### src/rtl/dac_spi_driver.sv
`default_nettype none
// ============================================================================
//  Module      : dac_spi_driver
//  Description : Builds a 16-bit write frame for an MCP4911-class 10-bit DAC
//                from a processed sample. Shifts the frame out MSB first over
//                SPI (mode 0, SCK idles low), then pulses LDAC to update the
//                DAC output. One sample can wait in a pending register, so a
//                strobe that arrives mid-frame is not lost.
//  Ports       : sysclk   - system clock, rising edge only
//                reset_n  - asynchronous active-low reset
//                data_in  - 10-bit offset-binary sample
//                load     - sample strobe, active high
//                dac_sdi  - SPI data, MSB first
//                dac_sck  - SPI clock, idle low
//                dac_cs   - chip select, active low
//                dac_ld   - LDAC, active low, one pulse per frame
//                busy     - frame or LDAC pulse in progress
//                done     - one-cycle pulse at frame completion
//  Revision    : 1.0 - initial release
// ============================================================================
module dac_spi_driver #(
    parameter int CLK_DIV = 25,   // sysclk cycles per SCK half-period, 1..255
    parameter bit BUF     = 1'b0, // frame bit 14, VREF buffer enable
    parameter bit GA_N    = 1'b1  // frame bit 13, 1 = gain 1x
) (
    input  logic       sysclk,
    input  logic       reset_n,
    input  logic [9:0] data_in,
    input  logic       load,
    output logic       dac_sdi,
    output logic       dac_sck,
    output logic       dac_cs,
    output logic       dac_ld,
    output logic       busy,
    output logic       done
);

    localparam int             c_DIV_W    = 8;
    localparam logic [c_DIV_W-1:0] c_DIV_LAST = c_DIV_W'(CLK_DIV - 1);

    localparam logic [1:0] S_IDLE  = 2'd0;
    localparam logic [1:0] S_SHIFT = 2'd1;
    localparam logic [1:0] S_STOP  = 2'd2;
    localparam logic [1:0] S_LDAC  = 2'd3;

    logic [1:0]         state_q,      state_d;
    logic [c_DIV_W-1:0] div_q,        div_d;
    logic [3:0]         bit_q,        bit_d;
    logic [15:0]        shreg_q,      shreg_d;
    logic               sck_q,        sck_d;
    logic               sdi_q,        sdi_d;
    logic               cs_q,         cs_d;
    logic               ld_q,         ld_d;
    logic               busy_q,       busy_d;
    logic               done_q,       done_d;
    logic               pend_valid_q, pend_valid_d;
    logic [9:0]         pend_data_q,  pend_data_d;

    logic               w_div_end;
    logic [15:0]        w_frame;

    function automatic logic [15:0] build_frame(input logic [9:0] d);
        return {1'b0, BUF, GA_N, 1'b1, d, 2'b00};
    endfunction

    assign w_div_end = (div_q == c_DIV_LAST);

    // A fresh strobe in IDLE takes priority over the pending word.
    assign w_frame = load ? build_frame(data_in) : build_frame(pend_data_q);

    // ------------------------------------------------------------------------
    // State and datapath registers
    // ------------------------------------------------------------------------
    always_ff @(posedge sysclk or negedge reset_n) begin
        if (!reset_n) begin
            state_q      <= S_IDLE;
            div_q        <= '0;
            bit_q        <= '0;
            shreg_q      <= '0;
            sck_q        <= 1'b0;
            sdi_q        <= 1'b0;
            cs_q         <= 1'b1;
            ld_q         <= 1'b1;
            busy_q       <= 1'b0;
            done_q       <= 1'b0;
            pend_valid_q <= 1'b0;
            pend_data_q  <= '0;
        end else begin
            state_q      <= state_d;
            div_q        <= div_d;
            bit_q        <= bit_d;
            shreg_q      <= shreg_d;
            sck_q        <= sck_d;
            sdi_q        <= sdi_d;
            cs_q         <= cs_d;
            ld_q         <= ld_d;
            busy_q       <= busy_d;
            done_q       <= done_d;
            pend_valid_q <= pend_valid_d;
            pend_data_q  <= pend_data_d;
        end
    end

    // ------------------------------------------------------------------------
    // Next-state logic
    // ------------------------------------------------------------------------
    always_comb begin
        state_d = state_q;
        case (state_q)
            S_IDLE:  if (load || pend_valid_q)                 state_d = S_SHIFT;
            S_SHIFT: if (w_div_end && sck_q && (bit_q == 4'd0)) state_d = S_STOP;
            S_STOP:  if (w_div_end)                            state_d = S_LDAC;
            S_LDAC:  if (w_div_end)                            state_d = S_IDLE;
            default:                                           state_d = S_IDLE;
        endcase
    end

    // ------------------------------------------------------------------------
    // Datapath and output-register next values
    // ------------------------------------------------------------------------
    always_comb begin
        div_d        = div_q;
        bit_d        = bit_q;
        shreg_d      = shreg_q;
        sck_d        = sck_q;
        sdi_d        = sdi_q;
        pend_valid_d = pend_valid_q;
        pend_data_d  = pend_data_q;

        // Pin levels follow the state being entered, so they change on the
        // same edge as the transition and stay registered.
        cs_d   = (state_d != S_SHIFT);
        ld_d   = (state_d != S_LDAC);
        busy_d = (state_d != S_IDLE);
        done_d = (state_q == S_LDAC) && (state_d == S_IDLE);

        case (state_q)
            S_IDLE: begin
                div_d = '0;
                sck_d = 1'b0;
                if (load || pend_valid_q) begin
                    shreg_d      = w_frame;
                    sdi_d        = w_frame[15];
                    bit_d        = 4'd15;
                    pend_valid_d = 1'b0;
                end
            end
            S_SHIFT: begin
                if (w_div_end) begin
                    div_d = '0;
                    if (!sck_q) begin
                        sck_d = 1'b1;
                    end else begin
                        // End of a bit cell: SCK falls and, unless this was
                        // bit 0, the next bit is presented while SCK is low.
                        sck_d = 1'b0;
                        if (bit_q != 4'd0) begin
                            bit_d   = bit_q - 4'd1;
                            shreg_d = {shreg_q[14:0], shreg_q[15]};
                            sdi_d   = shreg_q[14];
                        end
                    end
                end else begin
                    div_d = div_q + 1'b1;
                end
            end
            S_STOP, S_LDAC: begin
                div_d = w_div_end ? '0 : div_q + 1'b1;
            end
            default: begin
                div_d = '0;
            end
        endcase

        // Strobes outside IDLE park in the pending register; the last wins.
        if ((state_q != S_IDLE) && load) begin
            pend_valid_d = 1'b1;
            pend_data_d  = data_in;
        end
    end

    assign dac_sdi = sdi_q;
    assign dac_sck = sck_q;
    assign dac_cs  = cs_q;
    assign dac_ld  = ld_q;
    assign busy    = busy_q;
    assign done    = done_q;

endmodule
`default_nettype wire

### config.mk
export PLATFORM = asap7
export DESIGN_NAME = dac_spi_driver
export DESIGN_NICKNAME = d
export VERILOG_FILES = /design/src/rtl/dac_spi_driver.sv
export SDC_FILE = /design/constraint.sdc
export NUM_CORES = 1
export LEC_CHECK = 0
export ABC_AREA = 0
export ABC_CLOCK_PERIOD_IN_PS = 190
export BUFFER_PORTS_ARGS = -buffer_cell BUFx2_ASAP7_75t_R
export CORE_MARGIN = 1
export CORE_UTILIZATION = 50
export CORNER = BC
export CTS_CLUSTER_DIAMETER = 50
export DETAILED_ROUTE_END_ITERATION = 10
export GPL_TIMING_DRIVEN = 0
export PLACE_DENSITY = 0.82
export SLEW_MARGIN = 30
export SYNTH_ARGS = -nofsm -noshare
export SYNTH_HDL_FRONTEND = slang
export SYNTH_SLANG_ARGS = --single-unit
export TNS_END_PERCENT = 20
### constraint.sdc
# times in ps, capacitances in fF
create_clock -name sysclk -period 190 [get_ports sysclk]
set_input_delay 19 -clock sysclk [delete_from_list [all_inputs] [get_ports sysclk]]
set_output_delay 19 -clock sysclk [all_outputs]
set_load 2 [all_outputs]
* Word-level counts from Yosys, hierarchy flattened
Cells that the tools add are included.
** Operators by class
- Muxes and demuxes :: 29
- Reduce and logical (&&, ||, !) cells :: 18
- $add $sub $neg :: 2
- Equality and inequality tests :: 10
** Operator list (number)
- 16-bit two-way mux :: 4
- 16-bit one-hot mux with 2 select lines :: 1
- 4-bit two-way mux :: 4
- 8-bit one-hot mux with 2 select lines :: 1
- 12-bit two-way mux :: 1
- 2-bit != test (second input constant) :: 5
- 2-bit nonzero test :: 5
- 1-bit two-way mux :: 9
- 8-bit by 1-bit adder with 8-bit output (second input constant) :: 1
- 8-bit by 5-bit == test with 1-bit output (second input constant) :: 1
- 2-bit two-way mux :: 4
- 8-bit two-way mux :: 1
- 2-bit one-hot mux with 4 select lines :: 1
- 4-bit one-hot mux with 2 select lines :: 1
- 5-bit AND reduction :: 1
- 2-bit == test (second input constant) :: 2
- 1-bit logical AND :: 4
- 2-bit logical NOT :: 2
- 4-bit logical NOT :: 1
- 1-bit one-hot mux with 2 select lines :: 2
- 2-bit AND reduction :: 2
- 4-bit nonzero test :: 1
- 4-bit by 1-bit subtractor with 4-bit output (second input constant) :: 1
- 3-bit OR reduction :: 1
- other kinds (3) :: 3
** Storage, ports and cells
- Bits in registers :: 47

* Depth between registers and ports, before layout
Gate-level depths: netlist of run 1.
- Depth after elaboration :: 7
- Gate-level depth with buffers :: 7
- Gate-level depth less buffers :: 5

* Least setup slack after synthesis of run 1
No wires, ideal clock.
- Path type :: register to register
- Start :: register div_q[0]
- End :: register bit_q[2]
- Slack :: -5.2 ps
- Setup time :: 14.6 ps
- Path buffers :: 1
- Data required time :: 175.4 ps
- Cell stages (with the launch flop) :: 6
- Data arrival time :: 180.5 ps
- Cells stage by stage :: DFFASRHQNx1 -> AND4x1 -> AO32x1 -> AND5x2 -> BUFx2 -> OA22x2
** On the way
- Cells in the longest elaborated chain, start to end :: 3
** RTL lines
- from (decl) :: line 47 : logic [c_DIV_W-1:0] div_q, div_d;
- from (signal assigned) :: line 90 : div_q <= div_d;
- 8-bit by 5-bit == test with 1-bit output :: line 66 : assign w_div_end = (div_q == c_DIV_LAST);
- 2-bit != test (no line)
- 5-bit AND reduction (no line)
- to (signal assigned) :: line 91 : bit_q <= bit_d;
- to (decl) :: line 48 : logic [3:0] bit_q, bit_d;
Every way passes these cells.
A chain may end at the register's enable or synchronous reset.

* Worst setup path in the final report of run 1
- Start :: register div_q[0]
- End :: register bit_q[3]
The elaborated chain is that of the path after synthesis.

==> impl_metrics.csv, run 1 <==
group,metric,value,unit
routing,via_per_inst,6.306,
floorplanning,initial_utilization,51.21,%
pwr,pwr-share-clk,19.3,%
finish,final_util,63.82,%
finish,drive_above_1_share,30.72,%
critical_path,worst_path_largest_cell_delay,54,ps
logic_synthesis,yosysMostFrequentCell,"DFFASRHQNx1",
critical_path,cp_num_buf_inv,1,
critical_path,cp.required,218,ps
logic_synthesis,synthFlopType,"DFFASRHQNx1",
logic_synthesis,ys_types,26,
routing,vias,2390,
floorplanning,dieHeight,10.25,um
global_routing,track_usage,7.493,%
finish,seq_area,17.44,um2
logic_synthesis,yosysTopAreaCell,"DFFASRHQNx1",
sta,fin_crit,193.3,ps
critical_path,worst_path_max_delay_cell,"DFFASRHQNx1",
routing,drt-total-wl,594,um
logic_synthesis,synth.avg_cell_area,0.1520,um2
cts,clock_latency,41,ps
logic_synthesis,netlist.area_leader.share,51.22,%
sta,drv_slew,0,
cts,clkTransAtPathRegs,32,ps
routing,drc,0,
pwr,switching_share,32.16,%
critical_path,crit_arrival,221,ps
pwr,p_comb_share,31.3,%
placement,gp_congestion,0.5135,
global_routing,grt_max_degree,47,
floorplanning,dieArea,105.1,um2
critical_path,crit_type,"register to register",
logic_synthesis,synthTopCellsByCount,"DFFASRHQNx1, NOR2x1, AO21x1, AOI21x1, NAND2x1",
cts,cts-root-buf,"BUFx2",
routing,wl_per_cell,1.567,um
outcome,status,"finished, violations left",
outcome,violations,"negative setup slack",
cts,cts.sinks,46,
sta,relSlewSlack,51.86,%
finish,num_antenna_cells,0,
logic_synthesis,synth_area,34.04,um2
sta,skew,4.250,ps
flow_run,maxCapViolCount,0,
pwr,power_frac_seq,49.4,%
critical_path,cp_top_family,"simple AND/OR/NAND/NOR gates",
sta,setup_viol_count_final,15,
sta,hold_viol,0,
global_routing,grt_pass1_wl,1010,um
sta,setup_slack,-3.258,ps
finish,fillers,359,
routing,dr.pass1.iters,4,
pwr,p_leak,22.86,nW
logic_synthesis,yosysWarnings,1,
finish,multiInputGateArea,14.87,um2
critical_path,rr_worst_depth,6,
pwr,ir_drop,7.332,mV
sta,fin_tns_setup,-18.42,ps
pwr,power_switching,0.0003820,W
cts,h-tree-depth,2,
placement,place_inst,347,
critical_path,worstSetupEndpointType,"register",
placement,place.port_buffers,18,
sta,worst_pin_slew,154.1,ps
logic_synthesis,ys_seq_elements,46,
sta,fin_crit_sh,101.7,%
sta,rsz0062_at_grt,"yes",
floorplanning,die_w,10.25,um
routing,drt_iter0_drc,41,
cts,numCtsBuffers,5,
pwr,power.density,27990,nW/um2
floorplanning,ios,19,
logic_synthesis,netlist_top_cells_area,"DFFASRHQNx1, AOI21x1, NOR2x1, AO21x1, NAND2x1",
floorplanning,num_rows,30,
cts,cts_tree,"done",
critical_path,cp_cell_sequence,"AND4x1 -> AO32x1 -> AND5x2 -> BUFx6f -> OAI21x1 -> AOI21x1",
critical_path,cp_max_fo,5,
pwr,internal-power,0.0008055,W
logic_synthesis,yosysSeqAreaShare,51.22,%
placement,hpwl,406.6,um
finish,syn2layout_area_growth,24.63,%
min_path,hp-class,"input port to asynchronous set/reset pin",
critical_path,crit_path_start_kind,"register",
finish,stdcell_count,379,
routing,antenna_left,0,
critical_path,critical_path_depth,6,
logic_synthesis,syn-instance-count,224,
global_routing,overflow,0,
floorplanning,core,66.48,um2
logic_synthesis,synthArstFlopShare,100.0,%
sta,fmax,5174,MHz
finish,final_nets,331,
cts,cts_buffer_depth,2,
global_routing,grt_pass1_vias,2221,
-- final cells by class --
type                       count  share of cell area [%]
tie                           46                   4.742
clock inverter                 1                  0.1718
buffer                        12                   3.162
clock buffer                   7                   1.959
sequential                    46                   41.10
multi-input combinational    149                   35.05
inverter                      17                   1.959
tap                           60                   4.124
timing repair buffer          41                   7.732
-- layout by cell type, fill, tap and decap left out, drive strengths merged, types with 3 or more instances in the layout --
cell type / Yosys / routed
OA21: 8 / 8
AND2: 8 / 8
NAND2: 18 / 18
NOR2: 24 / 24
AO21: 21 / 21
OR2: 3 / 3
AND3: 12 / 12
TIEHI: 1 / 46
OA211: 10 / 10
OAI21: 6 / 6
AND4: 4 / 4
DFFASRHQN: 46 / 46
BUF: 12 / 60
INV: 17 / 18
AOI21: 19 / 19
OR3: 6 / 6
-- stage by stage --
stage / hold WS, ps / cell area [um2] / setup WS, ps / power [W]
6_report: 1.303 / 42.43 / -3.258 / 0.001188
5_1_grt: 0.3690 / 42.43 / -8.536 / 0.001223
4_1_cts: 0.5879 / 42.11 / -4.032 / 0.001184
3_5_place_dp: 35.71 / 39.09 / -12.08 / 0.0009312
3_3_place_gp: 35.27 / 39.09 / -11.46 / 0.0009208
2_1_floorplan: -6.792 / 36.03 / -0.6318 / 0.0008748
-- registers in the layout, summed over array words and instances, names as in the netlist --
| register | flops |
|---|---|
| shreg_q | 16 |
| pend_data_q | 10 |
| div_q | 8 |
| bit_q | 4 |
| state_q | 2 |
| busy | 1 |
| dac_cs | 1 |
| dac_ld | 1 |
| dac_sck | 1 |
| done | 1 |
| pend_valid_q | 1 |
-- path summary, 6_finish.rpt --
path	slack [ps]	start	end
max	-3	div_q[0]	bit_q[3]
min	1	reset_n	shreg_q[3]
max in group asynchronous	124	reset_n	dac_ld
min reg2reg	40	shreg_q[12]	shreg_q[12]
max reg2reg	-3	div_q[0]	bit_q[3]
min in group sysclk	2	data_in[6]	pend_data_q[6]
-- worst reg2reg max path, stage by stage (launching register included) --
cell	delay (ps)
DFFASRHQNx1	54
AND4x1	27
AO32x1	26
AND5x2	35
BUFx6f	20
OAI21x1	9
AOI21x1	9
-- power by group through the flow --
stage | combinational [W] | clock [W] | sequential [W]
final | 0.000372 | 0.000229 | 0.000586
after global routing | 0.000390 | 0.000240 | 0.000593
after CTS | 0.000365 | 0.000233 | 0.000586
after detailed placement | 0.000325 | 0 | 0.000606
after global placement | 0.000317 | 0 | 0.000604
after floorplan | 0.000283 | 0 | 0.000592
-- cell families after synthesis --
group	count (synthesis)	synth area share, %
and+or+nand+nor	79	21.37
xor gates and xnor gates	2	0.9422
DFF	46	51.22
AOI/OAI and AO/OA	67	20.99
other	1	0.1285
buffers and inverters	29	5.353
-- layer usage --
layer	vias up	GRT usage (%)	wire length [um]
M6	0	0	0
M4	18	1.752	49
M7	-	0	0
M2	1335	17.35	215
M3	134	15.30	305
M1	903	-	-
M5	0	2.196	23
-- what timing repair did --
item,CTS,global route
endpoints found under the hold margin,10,0
resized for setup,13,4
gates cloned,3,0
setup buffers,8,2
pin swaps,5,2
hold buffers,11,0
setup endpoints to repair,21,23
(Power assumes the default switching activity.)
==> run 2: changes to the inputs <==
--- a/config.mk
+++ b/config.mk
@@ -8,12 +8,14 @@
 export ABC_AREA = 0
 export ABC_CLOCK_PERIOD_IN_PS = 190
 export BUFFER_PORTS_ARGS = -buffer_cell BUFx2_ASAP7_75t_R
-export CORE_MARGIN = 1
+export CORE_ASPECT_RATIO = 1.75
+export CORE_MARGIN = 3
 export CORE_UTILIZATION = 50
 export CORNER = BC
 export CTS_CLUSTER_DIAMETER = 50
 export DETAILED_ROUTE_END_ITERATION = 10
 export GPL_TIMING_DRIVEN = 0
+export HOLD_SLACK_MARGIN = 15.0
 export PLACE_DENSITY = 0.82
 export SLEW_MARGIN = 30
 export SYNTH_ARGS = -nofsm -noshare
==> run 2 against run 1 <==
Net effect: the run still ends with negative setup slack unresolved; largest cell class unchanged; register-to-register slack lost 3 ps; die area grew 97%; first-iteration DRC count grew 78%; critical path depth grew 1; final cell count grew 12%; sequential share of layout area shrank 2.2 points; largest power group unchanged; routed wire length grew 16%; non-clock buffer count grew 26; highest routed layer unchanged; flip-flop and latch count is the same.
==> impl_metrics.csv, run 2 (synthesized netlist as in run 1, its figures left out) <==
group,metric,value,unit
outcome,status,"finished, violations left",
outcome,violations,"negative setup slack",
sta,relSlewSlack,49.24,%
floorplanning,dieArea,207.0,um2
routing,wl_m3,394,um
routing,antenna_left,0,
cts,h-tree-depth,2,
global_routing,grt_pass1_vias,2383,
cts,cts.sinks,46,
routing,drt_iter0_drc,73,
pwr,power_switching,0.0003828,W
pwr,p_leak,24.19,nW
finish,num_antenna_cells,0,
floorplanning,num_rows,39,
global_routing,gr-usage-m4,1.289,%
sta,drv_slew,0,
sta,hold_viol,0,
sta,fmax,5108,MHz
min_path,hp-class,"input port to register",
routing,via_per_inst,5.993,
global_routing,gr-usage-m3,9.003,%
placement,place_area,39.61,um2
critical_path,crit_path_start,"state_q[1]",
global_routing,track_usage,3.988,%
pwr,internal-power,0.0008046,W
finish,final_cell_mix,"BUFx2, DFFASRHQNx1, TIEHIx1, NOR2x1, AO21x1",
finish,stdcell_count,423,
sta,worst_pin_slew,162.4,ps
finish,syn2layout_area_growth,31.61,%
global_routing,grt_pass1_wl,1101,um
pwr,power_frac_seq,49.2,%
cts,numCtsBuffers,5,
floorplanning,core,65.39,um2
cts,cts-root-buf,"BUFx2",
cts,clkTransAtPathRegs,29,ps
sta,setup_viol_count_final,21,
critical_path,cp_cell_sequence,"BUFx6f -> INVx6 -> OR4x1 -> AND5x2 -> BUFx4f -> OAI21x1 -> OA21x2",
placement,place_inst,365,
critical_path,crit_type,"register to register",
pwr,finalPower,0.001187,W
critical_path,worst_path_max_delay_cell,"DFFASRHQNx1",
sta,setup_slack,-5.766,ps
pwr,ir_drop,7.259,mV
sta,fin_tns_setup,-60.83,ps
critical_path,worstSetupEndpointType,"register",
placement,gp_congestion,0.5075,
routing,drc,0,
finish,drive_above_1_share,35.94,%
min_path,hold_path_startpoint,"load",
sta,fin_crit,195.8,ps
finish,final_common_cell,"BUFx2",
finish,regMostFlops,"shreg_q",
floorplanning,die_w,12.24,um
global_routing,m2_usage,7.527,%
critical_path,cp.required,219,ps
cts,cts_tree,"done",
placement,place.port_buffers,18,
routing,wl_m4,42,um
global_routing,grt-busiest-layer,"M3",
routing,dr.pass1.iters,4,
critical_path,crit_arrival,225,ps
placement,hpwl,458.1,um
global_routing,overflow,0,
pwr,pwr-share-clk,18.3,%
finish,postLayoutCellArea,44.80,um2
pwr,p_comb_share,32.6,%
sta,skew,3.479,ps
floorplanning,dieHeight,16.92,um
finish,final_util,68.52,%
finish,final_nets,357,
floorplanning,ios,19,
critical_path,cp_max_fo,5,
critical_path,r2r-start,"state_q[1]",
pwr,switching_share,32.24,%
finish,largest_register_ff_count,16,
pwr,power.density,26500,nW/um2
cts,cts_buffer_depth,2,
critical_path,worst_path_largest_cell_delay,51,ps
sta,fin_crit_sh,103.0,%
flow_run,maxCapViolCount,0,
routing,wl_per_cell,1.629,um
global_routing,grt_max_degree,47,
critical_path,crit_path_start_kind,"register",
floorplanning,initial_utilization,52.06,%
sta,rsz0062_at_grt,"yes",
routing,wl_m2,228,um
cts,clock_latency,41,ps
finish,reg_top3,"shreg_q (16), pend_data_q (10), div_q (8)",
routing,drt-total-wl,689,um
routing,vias,2535,
[run 2: cell count changes in the layout (fill, tap and decap cells not counted)]
| cell | before | now |
|---|---|---|
| INVx3 | 1 | 0 |
| BUFx3 | 11 | 16 |
| BUFx2 | 38 | 61 |
| BUFx6f | 7 | 6 |
| INVx5 | 1 | 0 |
| BUFx8 | 0 | 1 |
| INVx6 | 0 | 1 |
| BUFx12 | 2 | 1 |
[run 2: cell type report]
cell class	count	area (um2)
fill	356	20.59
sequential	46	17.44
multi-input combinational	149	14.87
timing repair buffer	67	5.263
tap	78	2.274
tie	46	2.012
buffer	12	1.254
clock buffer	8	0.8456
inverter	17	0.8456
[run 2: worst paths after layout]
| path | end | slack (ps) | cells past startpoint |
|---|---|---|---|
| max | shreg_q[14] | -6 | 7 |
| min | pend_valid_q | 19 | 3 |
| max reg2reg | shreg_q[14] | -6 | 7 |
| min reg2reg | shreg_q[12] | 39 | 1 |
| max in group asynchronous | dac_cs | 110 | 3 |
| min in group asynchronous | dac_sck | 23 | 3 |
[run 2: what timing repair did]
| action | CTS | global route |
|---|---|---|
| gates cloned | 0 | 4 |
| setup buffers | 3 | 11 |
| hold buffers | 31 | 1 |
| pin swaps | 1 | 6 |
| endpoints found under the hold margin | 61 | 6 |
| resized for setup | 7 | 11 |
| setup endpoints to repair | 21 | 26 |
[run 2: per-stage QoR]
step / hold slack (ps) / setup WS (ps)
CTS: 15.47 / -6.528
finish: 19.11 / -5.766
global placement: 35.42 / -12.38
floorplan: -6.792 / -0.6318
global route: 16.96 / -9.991
detailed placement: 35.58 / -13.59
[run 2: metal layers]
metal,vias to the layer above,part of all wire (%)
M1,955,-
M2,1439,33
M3,120,57
M4,21,6.1
M5,0,3.5
M6,0,0
M7,-,0
[run 2: power by group through the flow]
stage | Sequential, W | Clock [W] | Combinational [W]
after floorplan | 0.000592 | 0 | 0.000283
after global placement | 0.000603 | 0 | 0.000319
after detailed placement | 0.000605 | 0 | 0.000324
after CTS | 0.000584 | 0.000219 | 0.000373
after global routing | 0.000590 | 0.000229 | 0.000407
final | 0.000584 | 0.000217 | 0.000387
[run 2: worst max-delay path: cells and delay by family, from the launching register on]
family          cells  cell delay [ps]
compound gates      2               23
buf+inv             3               45
flops               1               51
simple gates        2               62
==> run 3: changes to the inputs <==
--- a/config.mk
+++ b/config.mk
@@ -8,15 +8,15 @@
 export ABC_AREA = 0
 export ABC_CLOCK_PERIOD_IN_PS = 190
 export BUFFER_PORTS_ARGS = -buffer_cell BUFx2_ASAP7_75t_R
+export CELL_PAD_IN_SITES_DETAIL_PLACEMENT = 2
+export CELL_PAD_IN_SITES_GLOBAL_PLACEMENT = 2
 export CORE_ASPECT_RATIO = 1.75
-export CORE_MARGIN = 3
-export CORE_UTILIZATION = 50
+export CORE_UTILIZATION = 38
 export CORNER = BC
 export CTS_CLUSTER_DIAMETER = 50
 export DETAILED_ROUTE_END_ITERATION = 10
-export GPL_TIMING_DRIVEN = 0
 export HOLD_SLACK_MARGIN = 15.0
-export PLACE_DENSITY = 0.82
+export PLACE_DENSITY = 0.87
 export SLEW_MARGIN = 30
 export SYNTH_ARGS = -nofsm -noshare
 export SYNTH_HDL_FRONTEND = slang
==> run 3 against run 2 <==
Net effect: the run still ends with negative setup slack unresolved; final cell count increased by 4.7%; clock skew shrank 0.12 ps; count of clock-buffer cells in the layout fell by 1; non-clock buffer count increased by 7; combinational power is 19% higher; utilization decreased by 17 points; setup slack better by 4.3 ps; first-iteration DRC count is 30% lower; sequential power shrank 0.7%; power up 3.5%; via count unchanged; largest cell class unchanged.
==> impl_metrics.csv, run 3 (synthesized netlist as in run 1, its figures left out) <==
group,metric,value,unit
sta,fin_crit,191.5,ps
floorplanning,ios,19,
pwr,ir_drop,5.595,mV
cts,clock_latency,43,ps
floorplanning,initial_utilization,38.45,%
sta,setup_slack,-1.495,ps
sta,setup_viol_count_final,1,
critical_path,crit_path_start_kind,"register",
finish,final_common_cell,"BUFx2",
floorplanning,num_rows,46,
cts,cts_buffer_depth,2,
placement,hpwl,542.1,um
critical_path,crit_type,"register to register",
outcome,violations,"negative setup slack",
routing,dr.pass1.iters,4,
finish,reg_top3,"shreg_q (16), pend_data_q (10), div_q (8)",
routing,wl_m3,500,um
critical_path,cp_num_buf_inv,1,
routing,wl_per_cell,1.898,um
finish,largest_register_ff_count,16,
placement,gp_congestion,0.5008,
sta,skew,3.355,ps
cts,clkTransAtPathRegs,21,ps
global_routing,grt_max_degree,25,
placement,place_area,41.41,um2
routing,antenna_left,0,
critical_path,crit_arrival,222,ps
global_routing,grt_pass1_vias,2682,
sta,relSlewSlack,72.55,%
routing,drt-total-wl,841,um
finish,postLayoutCellArea,45.42,um2
flow_run,maxCapViolCount,0,
routing,drt_iter0_drc,51,
routing,wl_m2,289,um
sta,hold_viol,0,
sta,fmax,5222,MHz
global_routing,overflow,0,
global_routing,grt_pass1_wl,1339,um
routing,via_per_inst,5.722,
sta,worst_pin_slew,87.83,ps
floorplanning,core,88.53,um2
critical_path,cp_cell_sequence,"BUFx3 -> OR4x1 -> OR3x1 -> OR2x2 -> XOR2x2 -> AND2x2",
placement,place.port_buffers,18,
finish,num_antenna_cells,0,
finish,final_cell_mix,"BUFx2, DFFASRHQNx1, TIEHIx1, BUFx3, NOR2x1",
global_routing,track_usage,7.996,%
floorplanning,dieArea,132.9,um2
routing,wl_m4,30,um
finish,final_util,51.30,%
sta,drv_slew,0,
critical_path,cp_max_fo,2,
routing,vias,2535,
floorplanning,die_w,9.155,um
finish,drive_above_1_share,36.47,%
cts,h-tree-depth,2,
pwr,power.density,27060,nW/um2
pwr,p_leak,24.05,nW
cts,cts-root-buf,"BUFx4",
finish,fillers,602,
cts,cts.sinks,46,
sta,rsz0062_at_grt,"yes",
critical_path,cp.required,220,ps
sta,fin_crit_sh,100.8,%
finish,regMostFlops,"shreg_q",
critical_path,cp_top_family,"simple AND/OR/NAND/NOR gates",
critical_path,worstSetupEndpointType,"register",
finish,final_nets,364,
floorplanning,dieHeight,14.52,um
critical_path,worst_path_largest_cell_delay,47,ps
outcome,status,"finished, violations left",
critical_path,worst_path_max_delay_cell,"DFFASRHQNx1",
finish,stdcell_count,443,
cts,numCtsBuffers,5,
cts,cts_tree,"done",
min_path,hp-class,"input port to asynchronous set/reset pin",
placement,place_inst,393,
finish,syn2layout_area_growth,33.41,%
routing,drc,0,
==> run 3: cell count changes in the layout (fill, tap and decap cells not counted), moves of 2 or more <==
cell,change
BUFx3,+15
BUFx2,-7
BUFx4,+5
BUFx6f,-3
BUFx4f,-2
==> run 3: metal layers <==
layer / global-route usage, % / share of wire [%] / up-vias
M1: - / - / 968
M2: 14.56 / 34 / 1481
M3: 19.59 / 59 / 65
M4: 1.597 / 3.6 / 21
M5: 2.420 / 2.5 / 0
M6: 0 / 0 / 0
M7: 0 / 0 / -
==> run 3: where the power goes <==
group / switching (W) / internal [W] / total, W
Clock: 0.000113 / 0.0000770 / 0.000190
Combinational: 0.000200 / 0.000258 / 0.000459
Sequential: 0.0000947 / 0.000486 / 0.000580
Total: 0.000408 / 0.000821 / 0.00123
==> run 3: final timing paths <==
check,start,to,slack (ps),depth (start not counted)
max,div_q[1],div_q[7],-1,6
min,reset_n,busy,17,5
max reg2reg,div_q[1],div_q[7],-1,6
min reg2reg,shreg_q[12],shreg_q[12],40,1
max in group asynchronous,reset_n,dac_ld,116,5
min in group sysclk,load,pend_valid_q,23,3
==> run 3: timing repair <==
| action | 4_1_cts | 5_1_grt |
|---|---|---|
| hold endpoints to repair | 34 | 0 |
| cloned | 1 | 1 |
| resized for setup | 0 | 2 |
| pin swaps | 3 | 7 |
| hold buffers | 34 | 0 |
| setup endpoints to repair | 17 | 16 |
| setup buffers | 4 | 3 |
==> run 3: through the flow <==
stage	hold WS [ps]	worst slack, ps	power [W]	setup TNS (ps)
CTS	16.56	0.1545	0.001211	0
detailed placement	33.71	-0.3781	0.0009942	-0.5082
finish	17.06	-1.495	0.001229	-1.495
floorplan	-6.792	-0.6318	0.0008748	-1.504
global placement	33.59	2.129	0.0009798	0
global route	18.76	-2.916	0.001266	-12.29
==> run 3: worst min-delay path, cell delays in order <==
cell and delay [ps]:
BUFx2 10, BUFx2 12, BUFx2 12, BUFx2 14
BUFx6f 18
==> run 3: final cells by class <==
type                       count  area [um2]  share of cell area [%]
sequential                    46       17.44                   38.39
multi-input combinational    149       14.92                   32.84
timing repair buffer          86       6.940                   15.28
tap                           92       2.683                   5.907
tie                           46       2.012                   4.430
inverter                      17      0.7727                   1.701
clock buffer                   7      0.6561                   1.445
